<file path="config.mk">
export PLATFORM = asap7
export DESIGN_NAME = local_bus_rr
export DESIGN_NICKNAME = d
export VERILOG_FILES = /design/src/rtl/local_bus_pkg.sv /design/src/rtl/local_bus_rr_arbiter.sv /design/src/rtl/local_bus_rr.sv
export SDC_FILE = /design/constraint.sdc
export NUM_CORES = 2
export LEC_CHECK = 0
export ABC_AREA = 1
export BUFFER_PORTS_ARGS = -buffer_cell BUFx2_ASAP7_75t_R
export CORE_MARGIN = 2.5
export CORE_UTILIZATION = 50
export CORNER = TC
export DETAILED_ROUTE_END_ITERATION = 10
export PLACE_DENSITY = 0.68
export SYNTH_ARGS = -nofsm -noshare
export SYNTH_HDL_FRONTEND = slang
export SYNTH_SLANG_ARGS = --single-unit
</file>
<file path="constraint.sdc">
# times in ps, capacitances in fF
create_clock -name i_clk -period 1676 [get_ports i_clk]
set_input_delay 167.6 -clock i_clk [delete_from_list [all_inputs] [get_ports i_clk]]
set_output_delay 167.6 -clock i_clk [all_outputs]
set_load 5 [all_outputs]
</file>
<file path="src/rtl/local_bus_pkg.sv">
// local_bus_pkg: shared constants and helpers for the round-robin local register bus.
//   DATA_W_DEF   default register/data width
//   NUM_REGS_DEF default number of local registers
//   REG_ZERO     index of the hard-wired zero register
//   sel_w(n)     width of a register index for n registers (at least 1 bit)
package local_bus_pkg;
   localparam int DATA_W_DEF   = 32;
   localparam int NUM_REGS_DEF = 32;
   localparam int REG_ZERO     = 0;
   function automatic int sel_w(input int n);
      return (n > 1) ? $clog2(n) : 1;
   endfunction
endpackage

</file>
<file path="src/rtl/local_bus_rr_arbiter.sv">
// rr_arbiter: round-robin arbiter with eligibility mask and internal priority pointer.
//   i_clk      clock, rising edge
//   i_reset    asynchronous active-low reset; pointer returns to 0
//   i_req      per-requester request
//   i_mask     per-requester eligibility; a masked requester is never granted
//   o_gnt      one-hot combinational grant, zero when nothing eligible
//   o_ptr_nxt  (winner+1) mod N, loaded into the pointer on any grant
module rr_arbiter #(
   parameter int N = 4
) (
   input  logic                 i_clk,
   input  logic                 i_reset,
   input  logic [N-1:0]         i_req,
   input  logic [N-1:0]         i_mask,
   output logic [N-1:0]         o_gnt,
   output logic [$clog2(N)-1:0] o_ptr_nxt
);
   localparam int PW = $clog2(N);
   localparam logic [PW:0] N_L = (PW+1)'(N);

   logic [PW-1:0] r_ptr;
   logic [PW-1:0] w_off;
   logic [PW-1:0] w_win;
   logic [PW:0]   w_sum;
   logic [N-1:0]  w_elig;
   logic [N-1:0]  w_rot;

   assign w_elig = i_req & i_mask;
   // Rotate so the pointer position lands at bit 0; the lowest set bit is then the winner's offset.
   assign w_rot  = N'({w_elig, w_elig} >> r_ptr);

   always_comb begin
      w_off = '0;
      for (int j = N - 1; j >= 0; j--)
         if (w_rot[j]) w_off = PW'(j);
   end

   assign w_sum     = {1'b0, r_ptr} + {1'b0, w_off};
   assign w_win     = (w_sum >= N_L) ? PW'(w_sum - N_L) : w_sum[PW-1:0];
   assign o_gnt     = (|w_elig) ? (N'(1) << w_win) : '0;
   assign o_ptr_nxt = ({1'b0, w_win} == N_L - (PW+1)'(1)) ? '0 : w_win + PW'(1);

   always_ff @(posedge i_clk or negedge i_reset) begin
      if (!i_reset) r_ptr <= '0;
      else if (|w_elig) r_ptr <= o_ptr_nxt;
   end
endmodule

</file>
<file path="src/rtl/local_bus_rr.sv">
// local_bus_rr: N_PE processing elements share a local register file through a round-robin arbiter.
//   Optional macro LOCAL_BUS_LOCK_EN enables bounded bus locking via i_lock.
//   i_clk      clock, rising edge
//   i_reset    asynchronous active-low reset
//   i_req      per-PE transaction request (level)
//   i_we       per-PE write enable
//   i_rd_sel   per-PE write index, PE i at [i*SEL_W +: SEL_W]
//   i_rs1_sel  per-PE read port 1 index
//   i_rs2_sel  per-PE read port 2 index
//   i_wdata    per-PE write data, PE i at [i*DATA_W +: DATA_W]
//   i_lock     per-PE lock request (ignored without LOCAL_BUS_LOCK_EN)
//   o_gnt      one-hot combinational grant
//   o_rvalid   one-hot registered, the cycle after o_gnt
//   o_rdata1   registered read port 1 data
//   o_rdata2   registered read port 2 data
//   o_busy     registered, some request was left ungranted
module local_bus_rr
   import local_bus_pkg::*;
#(
   parameter  int N_PE     = 4,
   parameter  int DATA_W   = DATA_W_DEF,
   parameter  int NUM_REGS = NUM_REGS_DEF,
   parameter  int LOCK_MAX = 4,
   localparam int SEL_W    = sel_w(NUM_REGS)
) (
   input  logic                   i_clk,
   input  logic                   i_reset,
   input  logic [N_PE-1:0]        i_req,
   input  logic [N_PE-1:0]        i_we,
   input  logic [N_PE*SEL_W-1:0]  i_rd_sel,
   input  logic [N_PE*SEL_W-1:0]  i_rs1_sel,
   input  logic [N_PE*SEL_W-1:0]  i_rs2_sel,
   input  logic [N_PE*DATA_W-1:0] i_wdata,
   input  logic [N_PE-1:0]        i_lock,
   output logic [N_PE-1:0]        o_gnt,
   output logic [N_PE-1:0]        o_rvalid,
   output logic [DATA_W-1:0]      o_rdata1,
   output logic [DATA_W-1:0]      o_rdata2,
   output logic                   o_busy
);
   localparam int PW = $clog2(N_PE);
   localparam logic [SEL_W:0] NR_L = (SEL_W+1)'(NUM_REGS);

   logic [DATA_W-1:0] r_regs [NUM_REGS];
   logic [N_PE-1:0]   w_gnt;
   logic [N_PE-1:0]   w_mask;
   logic [PW-1:0]     w_win;
   logic [PW-1:0]     w_unused_ptr;
   logic [SEL_W-1:0]  w_rd;
   logic [SEL_W-1:0]  w_rs1;
   logic [SEL_W-1:0]  w_rs2;
   logic [DATA_W-1:0] w_wd;
   logic [DATA_W-1:0] w_rd1;
   logic [DATA_W-1:0] w_rd2;
   logic              w_wr_ok;

   rr_arbiter #(.N(N_PE)) u_arb (
      .i_clk     (i_clk),
      .i_reset   (i_reset),
      .i_req     (i_req),
      .i_mask    (w_mask),
      .o_gnt     (w_gnt),
      .o_ptr_nxt (w_unused_ptr)
   );

   assign o_gnt = w_gnt;

   always_comb begin
      w_win = '0;
      for (int i = 0; i < N_PE; i++)
         if (w_gnt[i]) w_win = PW'(i);
   end

   assign w_rd  = i_rd_sel[w_win*SEL_W +: SEL_W];
   assign w_rs1 = i_rs1_sel[w_win*SEL_W +: SEL_W];
   assign w_rs2 = i_rs2_sel[w_win*SEL_W +: SEL_W];
   assign w_wd  = i_wdata[w_win*DATA_W +: DATA_W];
   // Register 0 is never written, so it reads back as zero without a special case.
   assign w_rd1 = ({1'b0, w_rs1} < NR_L) ? r_regs[w_rs1] : '0;
   assign w_rd2 = ({1'b0, w_rs2} < NR_L) ? r_regs[w_rs2] : '0;
   assign w_wr_ok = (|w_gnt) & i_we[w_win] & (w_rd != SEL_W'(REG_ZERO)) & ({1'b0, w_rd} < NR_L);

   always_ff @(posedge i_clk or negedge i_reset) begin
      if (!i_reset) begin
         for (int i = 0; i < NUM_REGS; i++) r_regs[i] <= '0;
         o_rvalid <= '0;
         o_rdata1 <= '0;
         o_rdata2 <= '0;
         o_busy   <= 1'b0;
      end else begin
         o_rvalid <= w_gnt;
         o_busy   <= |(i_req & ~w_gnt);
         if (|w_gnt) begin
            o_rdata1 <= w_rd1;
            o_rdata2 <= w_rd2;
         end
         if (w_wr_ok) r_regs[w_rd] <= w_wd;
      end
   end

`ifdef LOCAL_BUS_LOCK_EN
   localparam int CW = $clog2(LOCK_MAX + 1);

   logic            r_lock_act;
   logic            r_excl;
   logic [PW-1:0]   r_owner;
   logic [CW-1:0]   r_cnt;
   logic [N_PE-1:0] w_own;
   logic            w_hold;
   logic            w_others;
   logic            w_acq;

   assign w_own    = N_PE'(1) << r_owner;
   assign w_hold   = r_lock_act & i_req[r_owner] & i_lock[r_owner];
   assign w_others = |(i_req & ~w_own);
   // A holding owner is the only candidate; after a forced release it sits out one contested round.
   assign w_mask   = w_hold ? w_own : (r_excl & w_others) ? ~w_own : '1;
   assign w_acq    = (|w_gnt) & i_lock[w_win] & ~(r_excl & (w_win == r_owner));

   always_ff @(posedge i_clk or negedge i_reset) begin
      if (!i_reset) begin
         r_lock_act <= 1'b0;
         r_excl     <= 1'b0;
         r_owner    <= '0;
         r_cnt      <= '0;
      end else if (w_hold) begin
         if (r_cnt == CW'(LOCK_MAX - 1)) begin
            r_lock_act <= 1'b0;
            r_excl     <= 1'b1;
            r_cnt      <= '0;
         end else r_cnt <= r_cnt + CW'(1);
      end else begin
         r_lock_act <= 1'b0;
         if (r_excl & w_others) r_excl <= 1'b0;
         if (w_acq) begin
            r_lock_act <= 1'b1;
            r_owner    <= w_win;
            r_cnt      <= CW'(1);
            r_excl     <= 1'b0;
         end
      end
   end
`else
   localparam int UNUSED_LOCK_MAX = LOCK_MAX;
   logic w_unused_lock;
   assign w_unused_lock = ^i_lock;
   assign w_mask = '1;
`endif
endmodule

</file>
<file path="asap7_excerpts/config.mk">
# Excerpt of asap7/config.mk
# The design's config.mk overrides what is set with ?=.
export DONT_USE_CELLS          = *x1p*_ASAP7* *xp*_ASAP7*
export DONT_USE_CELLS          += SDF* ICG*
export PLACE_DENSITY ?= 0.60
export MIN_ROUTING_LAYER       ?= M2
export MIN_CLK_ROUTING_LAYER   ?= M4
export MAX_ROUTING_LAYER       ?= M7
</file>
<file path="asap7_excerpts/tech.lef">
# Excerpt of asap7/lef/asap7_tech_1x_201209.lef
LAYER M2
  TYPE ROUTING ;
  DIRECTION HORIZONTAL ;
  WIDTH 0.018 ;
  PITCH 0.045 0.036 ;
END M2
LAYER M3
  TYPE ROUTING ;
  DIRECTION VERTICAL ;
  PITCH 0.036 ;
  WIDTH 0.018 ;
END M3
LAYER M4
  TYPE ROUTING ;
  DIRECTION HORIZONTAL ;
  PITCH 0.048 ;
  WIDTH 0.024 ;
END M4
LAYER M5
  TYPE ROUTING ;
  DIRECTION VERTICAL ;
  PITCH 0.048 ;
  WIDTH 0.024 ;
END M5
LAYER M6
  TYPE ROUTING ;
  DIRECTION HORIZONTAL ;
  PITCH 0.064 ;
  WIDTH 0.032 ;
END M6
LAYER M7
  TYPE ROUTING ;
  DIRECTION VERTICAL ;
  PITCH 0.064 ;
  WIDTH 0.032 ;
  TYPE ROUTING ;
  DIRECTION VERTICAL ;
END M7
# Excerpt of asap7/lef/asap7sc7p5t_28_R_1x_220121a.lef
SITE asap7sc7p5t
  CLASS CORE ;
  SIZE 0.054 BY 0.270 ;
END asap7sc7p5t
</file>
<file path="asap7_excerpts/setRC.tcl">
# Excerpt of asap7/setRC.tcl
# Resistance in kohm and capacitance in fF, per um of wire. Final timing uses extracted values instead.
set_layer_rc -layer M2 -resistance 4.62311E-02 -capacitance 1.84542E-01
set_layer_rc -layer M3 -resistance 3.63251E-02 -capacitance 1.53955E-01
set_layer_rc -layer M4 -resistance 2.03083E-02 -capacitance 1.89434E-01
set_layer_rc -layer M5 -resistance 1.93005E-02 -capacitance 1.71593E-01
set_layer_rc -layer M6 -resistance 1.18619E-02 -capacitance 1.76146E-01
set_layer_rc -layer M7 -resistance 1.25311E-02 -capacitance 1.47030E-01
set_wire_rc -signal -resistance 3.23151E-02 -capacitance 1.73323E-01
set_wire_rc -clock -resistance 5.13971E-02 -capacitance 1.44549E-01
</file>
<file path="asap7_excerpts/cells.lib">
/* An excerpt, not the whole library; the values are those that the flow read. It holds, for a
   selection of cell families, the type with the most total area after synthesis. It also covers
   part of the worst setup path after layout. Some of that path's arcs have their delay table, in
   full. The other tables are samples, cut to their first index points. All files have the units and
   conditions of the first. Other cells, attributes and tables are omitted. */
/* asap7/lib/NLDM/asap7sc7p5t_AO_RVT_TT_nldm_211120.lib.gz */
library (asap7sc7p5t_AO_RVT_TT_nldm_211120) {
  delay_model : table_lookup;
  capacitive_load_unit (1,ff);
  leakage_power_unit : "1pW";
  time_unit : "1ps";
  voltage_unit : "1V";
  nom_temperature : 25;
  nom_voltage : 0.7;
  operating_conditions (PVT_0P7V_25C) {
    process : 1;
    temperature : 25;
    voltage : 0.7;
  }
  cell (AOI21x1_ASAP7_75t_R) {
    area : 0.11664;
    leakage_power () {
      value : 126.959;
    }
    pin (Y) {
      direction : output;
      function : "(!A1 * !B) + (!A2 * !B)";
    }
    pin (A1) {
      direction : input;
      capacitance : 1.11252;
    }
    pin (A2) {
      direction : input;
      capacitance : 0.963289;
    }
    pin (B) {
      direction : input;
      capacitance : 1.13437;
    }
  }
}
/* asap7/lib/NLDM/asap7sc7p5t_INVBUF_RVT_TT_nldm_220122.lib.gz */
library (asap7sc7p5t_INVBUF_RVT_TT_nldm_211120) {
  lu_table_template (delay_template_7x7_x1) {
    variable_1 : input_net_transition;
    variable_2 : total_output_net_capacitance;
  }
  cell (BUFx3_ASAP7_75t_R) {
    area : 0.08748;
    pin (Y) {
      direction : output;
      function : "A";
      timing () {
        related_pin : "A";
        timing_sense : positive_unate;
        timing_type : combinational;
        cell_rise (delay_template_7x7_x1) {
          index_1 ("5, 10, 20, 40, 80, 160, 320");
          index_2 ("1.44, 2.88, 5.76, 11.52, 23.04, 46.08, 92.16");
          values ( \
            "15.3359, 17.743, 21.9643, 29.8402, 45.2127, 75.7325, 136.685", \
            "17.108, 19.5031, 23.7218, 31.6066, 46.9681, 77.5072, 138.462", \
            "20.3993, 22.7706, 26.961, 34.7612, 50.1283, 80.6707, 141.619", \
            "25.6271, 28.069, 32.3295, 40.228, 55.5787, 85.9752, 146.954", \
            "32.6833, 35.2581, 39.5581, 47.4627, 62.842, 93.3083, 154.336", \
            "41.9449, 44.8229, 49.3642, 57.2867, 72.6131, 103.187, 164.469", \
            "53.6869, 56.99, 62.0785, 70.2437, 85.4655, 115.86, 176.886" \
          );
        }
      }
    }
    pin (A) {
      direction : input;
      capacitance : 0.62959;
    }
  }
  cell (INVx3_ASAP7_75t_R) {
    area : 0.0729;
    pin (Y) {
      direction : output;
      function : "!A";
      timing () {
        related_pin : "A";
        timing_sense : negative_unate;
        timing_type : combinational;
        cell_fall (delay_template_7x7_x1) {
          index_1 ("5, 10, 20, 40, 80, 160, 320");
          index_2 ("1.44, 2.88, 5.76, 11.52, 23.04, 46.08, 92.16");
          values ( \
            "5.02483, 6.60537, 9.76791, 16.0529, 28.5313, 53.49, 103.442", \
            "6.43062, 8.34563, 11.4836, 17.7814, 30.2874, 55.1746, 105.261", \
            "8.38607, 10.9878, 14.9703, 21.4408, 33.7908, 58.6813, 108.671", \
            "10.9016, 14.5221, 19.9901, 28.1584, 40.9919, 65.9456, 115.663", \
            "14.0775, 19.1248, 26.7309, 38.0251, 54.6368, 79.9239, 129.536", \
            "18.0532, 24.9279, 35.4328, 51.2369, 74.2073, 107.778, 158.647", \
            "22.4354, 31.8208, 46.311, 68.1924, 99.9926, 145.174, 213.178" \
          );
        }
      }
    }
    pin (A) {
      direction : input;
      capacitance : 1.76686;
    }
  }
}
/* asap7/lib/NLDM/asap7sc7p5t_OA_RVT_TT_nldm_211120.lib.gz */
library (asap7sc7p5t_OA_RVT_TT_nldm_211120) {
  power_lut_template (power_template_7x7_x1) {
    variable_1 : input_transition_time;
    variable_2 : total_output_net_capacitance;
  }
  cell (OAI21x1_ASAP7_75t_R) {
    area : 0.11664;
    leakage_power () {
      value : 140.085;
    }
    pin (Y) {
      direction : output;
      function : "(!A1 * !A2) + (!B)";
      internal_power () {
        related_pin : "B";
        when : "(!A1 * A2)";
        rise_power (power_template_7x7_x1) {
          index_1 ("5, 10");
          index_2 ("0.72, 1.44");
          values ( \
            "0.340016, 0.343668", \
            "0.330112, 0.336726" \
          );
        }
      }
    }
    pin (A1) {
      direction : input;
      capacitance : 1.1124;
    }
    pin (A2) {
      direction : input;
      capacitance : 0.952497;
    }
    pin (B) {
      direction : input;
      capacitance : 1.25069;
    }
  }
}
/* asap7/lib/NLDM/asap7sc7p5t_SEQ_RVT_TT_nldm_220123.lib */
library (asap7sc7p5t_SEQ_RVT_TT_nldm_220123) {
  lu_table_template (delay_template_7x7) {
    variable_1 : input_net_transition;
    variable_2 : total_output_net_capacitance;
  }
  power_lut_template (passive_power_template_7x1) {
    variable_1 : input_transition_time;
  }
  cell (DFFASRHQNx1_ASAP7_75t_R) {
    area : 0.37908;
    leakage_power () {
      value : 288.555;
    }
    pin (QN) {
      direction : output;
      function : "IQN";
      timing () {
        related_pin : "CLK";
        timing_sense : non_unate;
        timing_type : rising_edge;
        cell_rise (delay_template_7x7) {
          index_1 ("5, 10, 20, 40, 80, 160, 320");
          index_2 ("0.72, 1.44, 2.88, 5.76, 11.52, 23.04, 46.08");
          values ( \
            "51.286, 56.4726, 65.0016, 79.1087, 103.387, 149.391, 240.437", \
            "53.0107, 58.1956, 66.7304, 80.8384, 105.117, 151.12, 242.151", \
            "56.3661, 61.5683, 70.0939, 84.197, 108.496, 154.343, 245.679", \
            "61.9452, 67.1315, 75.668, 89.7751, 114.05, 160.054, 251.087", \
            "69.8395, 75.034, 83.5705, 97.6775, 121.97, 167.944, 259.157", \
            "80.5917, 85.7686, 94.3048, 108.414, 132.658, 178.637, 269.669", \
            "94.6007, 99.7828, 108.309, 122.414, 146.703, 192.672, 283.54" \
          );
        }
      }
    }
    pin (CLK) {
      direction : input;
      capacitance : 0.462899;
      internal_power () {
        when : "(!D * !RESETN * !SETN * !QN)";
        rise_power (passive_power_template_7x1) {
          index_1 ("5, 10, 20");
          values ( \
            "0.267014, 0.264108, 0.259228" \
          );
        }
      }
    }
    pin (D) {
      direction : input;
      capacitance : 0.561679;
    }
    pin (RESETN) {
      direction : input;
      capacitance : 0.73979;
    }
    pin (SETN) {
      direction : input;
      capacitance : 1.07945;
    }
    ff (IQN,IQNN) {
      clear : "!SETN";
      clocked_on : "CLK";
      next_state : "!D";
      preset : "!RESETN";
    }
  }
}
/* asap7/lib/NLDM/asap7sc7p5t_SIMPLE_RVT_TT_nldm_211120.lib.gz */
library (asap7sc7p5t_SIMPLE_RVT_TT_nldm_211120) {
  cell (NAND2x1_ASAP7_75t_R) {
    area : 0.08748;
    leakage_power () {
      value : 91.2355;
    }
    pin (Y) {
      direction : output;
      function : "(!A) + (!B)";
    }
    pin (A) {
      direction : input;
      capacitance : 0.990183;
    }
    pin (B) {
      direction : input;
      capacitance : 0.990331;
    }
  }
}
</file>
-- Yosys cells after proc, flatten, opt, wreduce, memory -nomap -nowiden
Cells that the tools add are included.
- register bits: 1095
- add/subtract/negate cells: 3
- multipliers: 1
- magnitude comparators: 6
- equality and inequality tests: 1
- shift-type cells: 6
- mux-type cells: 21
- bitwise logic cells: 7
- reductions and logical operators: 5
- operators with widths (cell ; count):
    bitwise mux 1024 bit ; 1
    binary-select mux 32 bit (select 5 bit) ; 2
    demux 32 bit (select 5 bit) ; 1
    two-way mux 32 bit ; 5
    indexed part select 128 x 8 -> 32 bit ; 1
    indexed part select 20 x 6 -> 5 bit ; 3
    greater-or-equal comparator 6 bit (second input constant) ; 3
    inverter 5 -> 6 bit ; 3
    two-way mux 2 bit ; 8
    OR reduction 4 bit ; 3
    right shift 8 x 2 -> 4 bit ; 1
    less-than comparator 6 x 1 -> 1 bit (second input constant) ; 1
    multiplier 2 x 3 -> 5 bit (second input constant) ; 1
    nonzero test 5 bit ; 1
    bitwise AND 4 bit ; 1
    two-way mux 4 bit ; 1
    inverter 4 bit ; 1
    left shift 1 x 2 -> 4 bit (first input constant) ; 1
    adder 2 x 2 -> 3 bit ; 1
    greater-or-equal comparator 3 bit (second input constant) ; 1
    less-than comparator 2 x 3 -> 1 bit (second input constant) ; 1
    adder 2 x 1 -> 2 bit (second input constant) ; 1
    bitwise AND 1 bit ; 2
    binary-select mux 1 bit (select 2 bit) ; 1
    4 further kinds ; 5

-- Logic depth before layout (Yosys ltp)
- word-level depth: 21
- depth in mapped cells: 21

-- Modules after synthesis
A second synthesis with hierarchy kept.
- cells, all modules: 9613
- area, all modules: 1279.103 µm²
- modules (own cells, without submodules) (module ; times used ; cells each ; area each (µm²) ; seq. area each (µm²)):
    local_bus_rr ; 1 ; 9534 ; 1269.962 ; 402.204
    rr_arbiter ; 1 ; 79 ; 9.142 ; 0.758

-- Worst setup path before layout
No wires, ideal clock.
- path type: input port to output port
- start: in i_req[1]
- end: out o_gnt[3]
- data arrival time: 494.5 ps
- required time: 1508.4 ps
- slack: 1013.9 ps
- stages: 10
- path buffers: 5
- cells stage by stage: INVx1 -> AND4x1 -> BUFx2 -> INVx1 -> NAND3x1 -> BUFx3 -> BUFx2 -> BUFx2 -> BUFx2 -> NOR2x1
- longest elaborated chain between the ends: 10
- elaborated cells on any way between the ends: 12
- classes of those cells: 2 x add/sub; 1 x order compare; 2 x shift; 6 x mux; 1 x reduce/logical
- ends and longest elaborated chain (element ; RTL line ; text):
    from (decl) ; local_bus_rr.sv:28 ; input logic [N_PE-1:0] i_req,
    right shift 8 x 2 -> 4 bit ; local_bus_rr_arbiter.sv:30 ; assign w_rot = N'({w_elig, w_elig} >> r_ptr);
    two-way mux 2 bit (4 in series) ; local_bus_rr_arbiter.sv:35 ; if (w_rot[j]) w_off = PW'(j);
    adder 2 x 2 -> 3 bit ; local_bus_rr_arbiter.sv:38 ; assign w_sum = {1'b0, r_ptr} + {1'b0, w_off};
    greater-or-equal comparator 3 bit / subtractor 2 x 1 -> 2 bit (equally long branches) ; local_bus_rr_arbiter.sv:39 ; assign w_win = (w_sum >= N_L) ? PW'(w_sum - N_L) : w_sum[PW-1:0];
    two-way mux 2 bit ; local_bus_rr_arbiter.sv:39 ;
    left shift 1 x 2 -> 4 bit ; local_bus_rr_arbiter.sv:40 ; assign o_gnt = (|w_elig) ? (N'(1) << w_win) : '0;
    two-way mux 4 bit (*) ; local_bus_rr_arbiter.sv:40 ;
    to (decl) ; local_bus_rr.sv:35 ; output logic [N_PE-1:0] o_gnt,
Every way passes the cells marked *; elsewhere a longest branch is shown, timed or not.

-- Worst setup path in the final report
- start: reg u_arb.r_ptr[0]
- end: reg o_rdata1[6]
- longest elaborated chain between the ends: 19
- elaborated cells on any way between the ends: 21
- classes of those cells: 2 x add/sub; 1 x mul; 1 x order compare; 3 x shift; 12 x mux; 1 x bitwise; 1 x reduce/logical
- ends and longest elaborated chain (element ; RTL line ; text):
    from (decl) ; local_bus_rr_arbiter.sv:21 ; logic [PW-1:0] r_ptr;
    from (signal assigned) ; local_bus_rr_arbiter.sv:45 ; else if (|w_elig) r_ptr <= o_ptr_nxt;
    right shift 8 x 2 -> 4 bit ; local_bus_rr_arbiter.sv:30 ;
    two-way mux 2 bit (4 in series) ; local_bus_rr_arbiter.sv:35 ;
    adder 2 x 2 -> 3 bit (*) ; local_bus_rr_arbiter.sv:38 ;
    greater-or-equal comparator 3 bit / subtractor 2 x 1 -> 2 bit (equally long branches) ; local_bus_rr_arbiter.sv:39 ;
    two-way mux 2 bit (*) ; local_bus_rr_arbiter.sv:39 ;
    left shift 1 x 2 -> 4 bit (*) ; local_bus_rr_arbiter.sv:40 ;
    two-way mux 4 bit (*) ; local_bus_rr_arbiter.sv:40 ;
    two-way mux 1 bit ; local_bus_rr.sv:71 ; if (w_gnt[i]) w_win = PW'(i);
    two-way mux 2 bit (2 in series) ; local_bus_rr.sv:71 ;
    multiplier 2 x 3 -> 5 bit ; local_bus_rr.sv:75 ; assign w_rs1 = i_rs1_sel[w_win*SEL_W +: SEL_W];
    indexed part select 20 x 6 -> 5 bit ; local_bus_rr.sv:75 ;
    inverter 5 -> 6 bit (implied by the code) ; local_bus_rr.sv:79 ; assign w_rd1 = ({1'b0, w_rs1} < NR_L) ? r_regs[w_rs1] : '0;
    binary-select mux 32 bit (select 5 bit) ; local_bus_rr.sv:79 ;
    two-way mux 32 bit (implied by the code) (2 in series) ; local_bus_rr.sv:79 ;
    to (signal assigned) ; local_bus_rr.sv:94 ; o_rdata1 <= w_rd1;
    to (decl) ; local_bus_rr.sv:37 ; output logic [DATA_W-1:0] o_rdata1,
Every way passes the cells marked *; elsewhere a longest branch is shown, timed or not. The select of a mux whose other input is x is not followed.
A chain may end at the register's enable or synchronous reset.

-- Use of the excerpt's cells after synthesis
- cells by type (cell ; count ; area of all instances (µm²)):
    DFFASRHQNx1 ; 1063 ; 402.962
    OAI21x1 ; 2340 ; 272.938
    AOI21x1 ; 1497 ; 174.610
    NAND2x1 ; 1929 ; 168.749
    BUFx3 ; 209 ; 18.283
    INVx3 ; 2 ; 0.146
    types not in the excerpt (23) ; 2409 ; 185.633
    all cells ; 9449 ; 1223.320

-- Cell delays on the worst setup path of the routed design
Loads are pin plus wire capacitance. Wire resistance can move a delay away from a plain table lookup.
- path type: flip-flop to flip-flop
- clock arrival at the launching flip-flop: 99.5 ps
- arcs (cell ; timing arc ; transitions ; wire delay to the input (ps) ; slew at the input (ps) ; load (fF) ; arc delay (ps) ; arrival at the output (ps)):
    DFFASRHQNx1 ; CLK -> QN ; rise -> rise ; 0.0 ; 16.3 ; 16.85 ; 127.2 ; 226.6
    INVx3 ; A -> Y ; rise -> fall ; 1.0 ; 164.3 ; 7.74 ; 40.8 ; 268.5
    NAND2x1 ; B -> Y ; fall -> rise ; 0.9 ; 52.6 ; 2.32 ; 30.0 ; 299.4
    AOI21x1 ; A2 -> Y ; rise -> fall ; 0.2 ; 34.3 ; 2.10 ; 18.0 ; 317.6
    NOR2x2 ; B -> Y ; fall -> rise ; 0.2 ; 40.8 ; 5.21 ; 26.5 ; 344.3
    INVx2 ; A -> Y ; rise -> fall ; 0.4 ; 34.3 ; 3.63 ; 17.6 ; 362.3
    AOI21x1 ; B -> Y ; fall -> rise ; 0.2 ; 20.6 ; 3.84 ; 27.4 ; 389.9
    NAND2x2 ; B -> Y ; rise -> fall ; 0.3 ; 41.6 ; 4.49 ; 20.7 ; 410.8
    NAND2x2 ; A -> Y ; fall -> rise ; 0.4 ; 25.8 ; 5.11 ; 25.2 ; 436.5
    NOR2x1 ; B -> Y ; rise -> fall ; 0.3 ; 38.8 ; 1.78 ; 20.8 ; 457.6
    OAI21x1 ; A2 -> Y ; fall -> rise ; 0.1 ; 30.3 ; 0.71 ; 16.0 ; 473.7
    BUFx3 ; A -> Y ; rise -> rise ; 0.1 ; 27.4 ; 42.81 ; 60.5 ; 534.3
    OAI21x1 ; B -> Y ; rise -> fall ; 31.1 ; 172.3 ; 2.36 ; 40.3 ; 605.7
    BUFx10 ; A -> Y ; fall -> fall ; 0.1 ; 48.1 ; 108.38 ; 49.8 ; 655.6
    BUFx3 ; A -> Y ; fall -> fall ; 95.9 ; 304.5 ; 44.04 ; 105.2 ; 856.7
    BUFx6f ; A -> Y ; fall -> fall ; 14.9 ; 127.4 ; 82.80 ; 61.9 ; 933.4
    AO21x1 ; A1 -> Y ; fall -> fall ; 59.1 ; 205.3 ; 1.03 ; 53.7 ; 1046.2
    AOI21x1 ; A2 -> Y ; fall -> rise ; 0.1 ; 16.1 ; 1.16 ; 15.0 ; 1061.3
    OAI21x1 ; A1 -> Y ; rise -> fall ; 0.0 ; 37.9 ; 1.36 ; 15.3 ; 1076.7
    NAND2x1 ; A -> Y ; fall -> rise ; 0.2 ; 43.3 ; 2.20 ; 29.7 ; 1106.5
    AOI21x1 ; A2 -> Y ; rise -> fall ; 0.5 ; 32.8 ; 1.93 ; 17.1 ; 1124.1
    OAI21x1 ; A2 -> Y ; fall -> rise ; 0.5 ; 53.0 ; 0.64 ; 19.0 ; 1143.5
- data arrival time: 1143.6 ps
- required time: 1750.1 ps
- slack: 606.6 ps

==> flow_summary_export.csv <==
group,metric,value,unit
timing,fin_crit,1069,ps
critical_path,worstPathRequired,1750,ps
route,drt_iter0_markers,1732,
die,die_w,54.5,um
clock_tree,cts_tree,"done",
placement,io_buffers,270,
die,start_util,50.4,%
finish,drive_above_1_share,7.81,%
clock_tree,clk_latency,102,ps
placement,place.gp.congestion,0.603,
clock_tree,cts_hold_buf,0,
finish,diodes,0,
clock_tree,clock-sinks,1063,
clock_tree,clk_pin_slew_worst_paths,19,ps
finish,multiInputGateArea,714,um^2
finish,post-route-util,53.2,%
finish,nNetsFinal,10332,
route,firstDrtPassIters,6,
timing,rsz0062_at_grt,"no",
logic_synthesis,netlist_area,1220,um^2
timing,setup_violations,0,
clock_tree,cts_buffers,67,
logic_synthesis,synth_flop_cell,"DFFASRHQNx1",
logic_synthesis,synthArstFlopShare,100,%
die,std_cell_rows,182,
timing,fin_setup_tns,0,ps
timing,relSlewSlack,-21.9,%
die,num_io_pins,275,
timing,slew_violations,93,
logic_synthesis,ys.warnings.count,1,
route,route.antenna.remaining_nets,0,
critical_path,cp-start-kind,"flop",
route,vias_per_cell,9.04,
placement,dp_slack,655,ps
route,wl_per_cell,3.59,um
min_path,hold_class,"reg -> reg",
finish,fillCellCount,12706,
logic_synthesis,yosysTopAreaCell,"DFFASRHQNx1",
clock_tree,clockRootBuffer,"BUFx16f",
logic_synthesis,yosys-top-cells-count,"OAI21x1 (2340), NAND2x1 (1929), AOI21x1 (1497)",
placement,dp.cells,10513,
timing,fin_crit_sh,63.8,%
global_routing,grt_pass1_vias,83260,
critical_path,critPathKind,"reg -> reg",
finish,fin_cells,10639,
clock_tree,postCtsSetupRepairBufs,0,
placement,dp_hpwl,23100,um
die,die_area,2970,um^2
min_path,whs_path_depth,1,
clock_tree,htreeDepth,3,
run,maxCapViolCount,0,
timing,setup_slack,607,ps
finish,areaGrowthSynthToFinish,5.52,%
critical_path,cp_max_fo,80,
critical_path,r2r_start,"u_arb.r_ptr[0]$_DFFE_PN0P_",
min_path,hold-path-endpoint,"r_regs[586]$_DFFE_PN0P_",
logic_synthesis,yosysMostFrequentCell,"OAI21x1",
route,routed_wl,38200,um
finish,seqCellArea,403,um^2
die,die_h,54.5,um
logic_synthesis,ys_ff_latch,1063,
global_routing,grt_overflow,0,
logic_synthesis,synth.distinct_cells,29,
min_path,hold_start,"r_regs[586]$_DFFE_PN0P_",
logic_synthesis,yosys.area.top_type_share,32.9,%
critical_path,worstPathArrival,1144,ps
timing,finalHoldViolCount,0,
logic_synthesis,yosys-top-cells-area,"DFFASRHQNx1 (33%), OAI21x1 (22%), AOI21x1 (14%)",
outcome,failed_checks,"slew limit",
critical_path,r2r_end,"o_rdata1[6]$_DFFE_PN0P_",
logic_synthesis,synth_seq_area_share,32.9,%
global_routing,grt_max_degree,103,
timing,max_slew.worst_pin.slew,390,ps
global_routing,grt_pass1_wl,54500,um
route,drc,0,
timing,max_freq,935,MHz
critical_path,crit_path_end_kind,"flop",
timing,fin_skew,10.6,ps
critical_path,rr_worst_depth,21,
route,vias,96153,
global_routing,grtUsageTotal,15.1,%
outcome,outcome,"complete, but fails checks",
die,coreArea,2430,um^2
logic_synthesis,synth_cells,9449,
critical_path,r2r_slack,607,ps
clock_tree,cts_resized,0,
clock_tree,clockBufferDepth,3,
logic_synthesis,postSynthAreaPerCell,0.129,um^2
[cell type report]
class	instances	share of cell area [%]
tap	456	1.03
tie	1063	3.60
multi-input combinational	6769	55.3
sequential	1063	31.2
inverter	657	2.26
clock inverter	15	0.176
timing repair buffer	509	3.65
clock buffer	107	2.72
[cells in the final DEF, fill, tap and decap left out, drive strengths merged]
| master | instances |
|---|---|
| NOR3 | 2 |
| DFFASRHQN | 1063 |
| BUF | 616 |
| OA211 | 32 |
| AOI21 | 1497 |
| OAI21 | 2340 |
| AND4 | 3 |
| AND2 | 63 |
| AND3 | 29 |
| NAND2 | 1936 |
| NAND3 | 99 |
| CKINVDC | 3 |
| AO21 | 440 |
| INV | 669 |
| NOR2 | 308 |
| AO221 | 5 |
| OR3 | 8 |
| AO22 | 1 |
| TIEHI | 1063 |
| OA21 | 6 |
[metal layers]
metal	wire length [um]	track usage, %	part of all wire [%]	vias to the layer above
M1	-	-	-	31588
M2	11700	34.3	31	54679
M3	18600	30.8	49	9132
M4	6950	6.12	18	744
M5	1040	2.61	2.7	8
M6	5	0	0.013	2
M7	0	0	0	-
[state kept, by name, summed over array words and instances (netlist names)]
register,cells
o_busy,1
o_rdata1,32
o_rdata2,32
o_rvalid,4
r_regs,992
u_arb.r_ptr,2
[worst max path at each step]
stage	slack, ps	start	endpoint
after floorplan	1014	i_req[1]	o_gnt[3]
after global placement	658	i_req[1]	o_rdata2[24]$_DFFE_PN0P_
after detailed placement	655	i_req[1]	o_rdata2[8]$_DFFE_PN0P_
after CTS	694	u_arb.r_ptr[0]$_DFFE_PN0P_	o_rdata1[22]$_DFFE_PN0P_
after global routing	612	u_arb.r_ptr[0]$_DFFE_PN0P_	o_rdata1[22]$_DFFE_PN0P_
final	607	u_arb.r_ptr[0]$_DFFE_PN0P_	o_rdata1[6]$_DFFE_PN0P_
[critical path: stages, from the launching register on]
cell and delay, ps:
DFFASRHQNx1 127, INVx3 41, NAND2x1 30, AOI21x1 18, NOR2x2 27, INVx2 18
AOI21x1 27, NAND2x2 21, NAND2x2 25, NOR2x1 21, OAI21x1 16, BUFx3 61
OAI21x1 40, BUFx10 50, BUFx3 105, BUFx6f 62, AO21x1 54, AOI21x1 15
OAI21x1 15, NAND2x1 30, AOI21x1 17, OAI21x1 19
[through the flow]
stage / cell area [um^2] / hold WS (ps)
floorplan: 1270 / 54.8
global placement: 1250 / 56.6
detailed placement: 1250 / 56.6
finish: 1290 / 55.9
CTS: 1290 / 56.6
global route: 1290 / 57.3
[cell families after synthesis]
kind of cell    after synthesis  share of synthesized area (%)
compound gates             4321                           40.2
simple gates               2448                           18.2
other cells                   1                        0.00358
flops                      1063                           32.9
buf+inv                    1616                           8.69
Power is left out: the tool's default activity adds up to more than one toggle a clock period on the data nets, which glitch-free logic cannot reach.
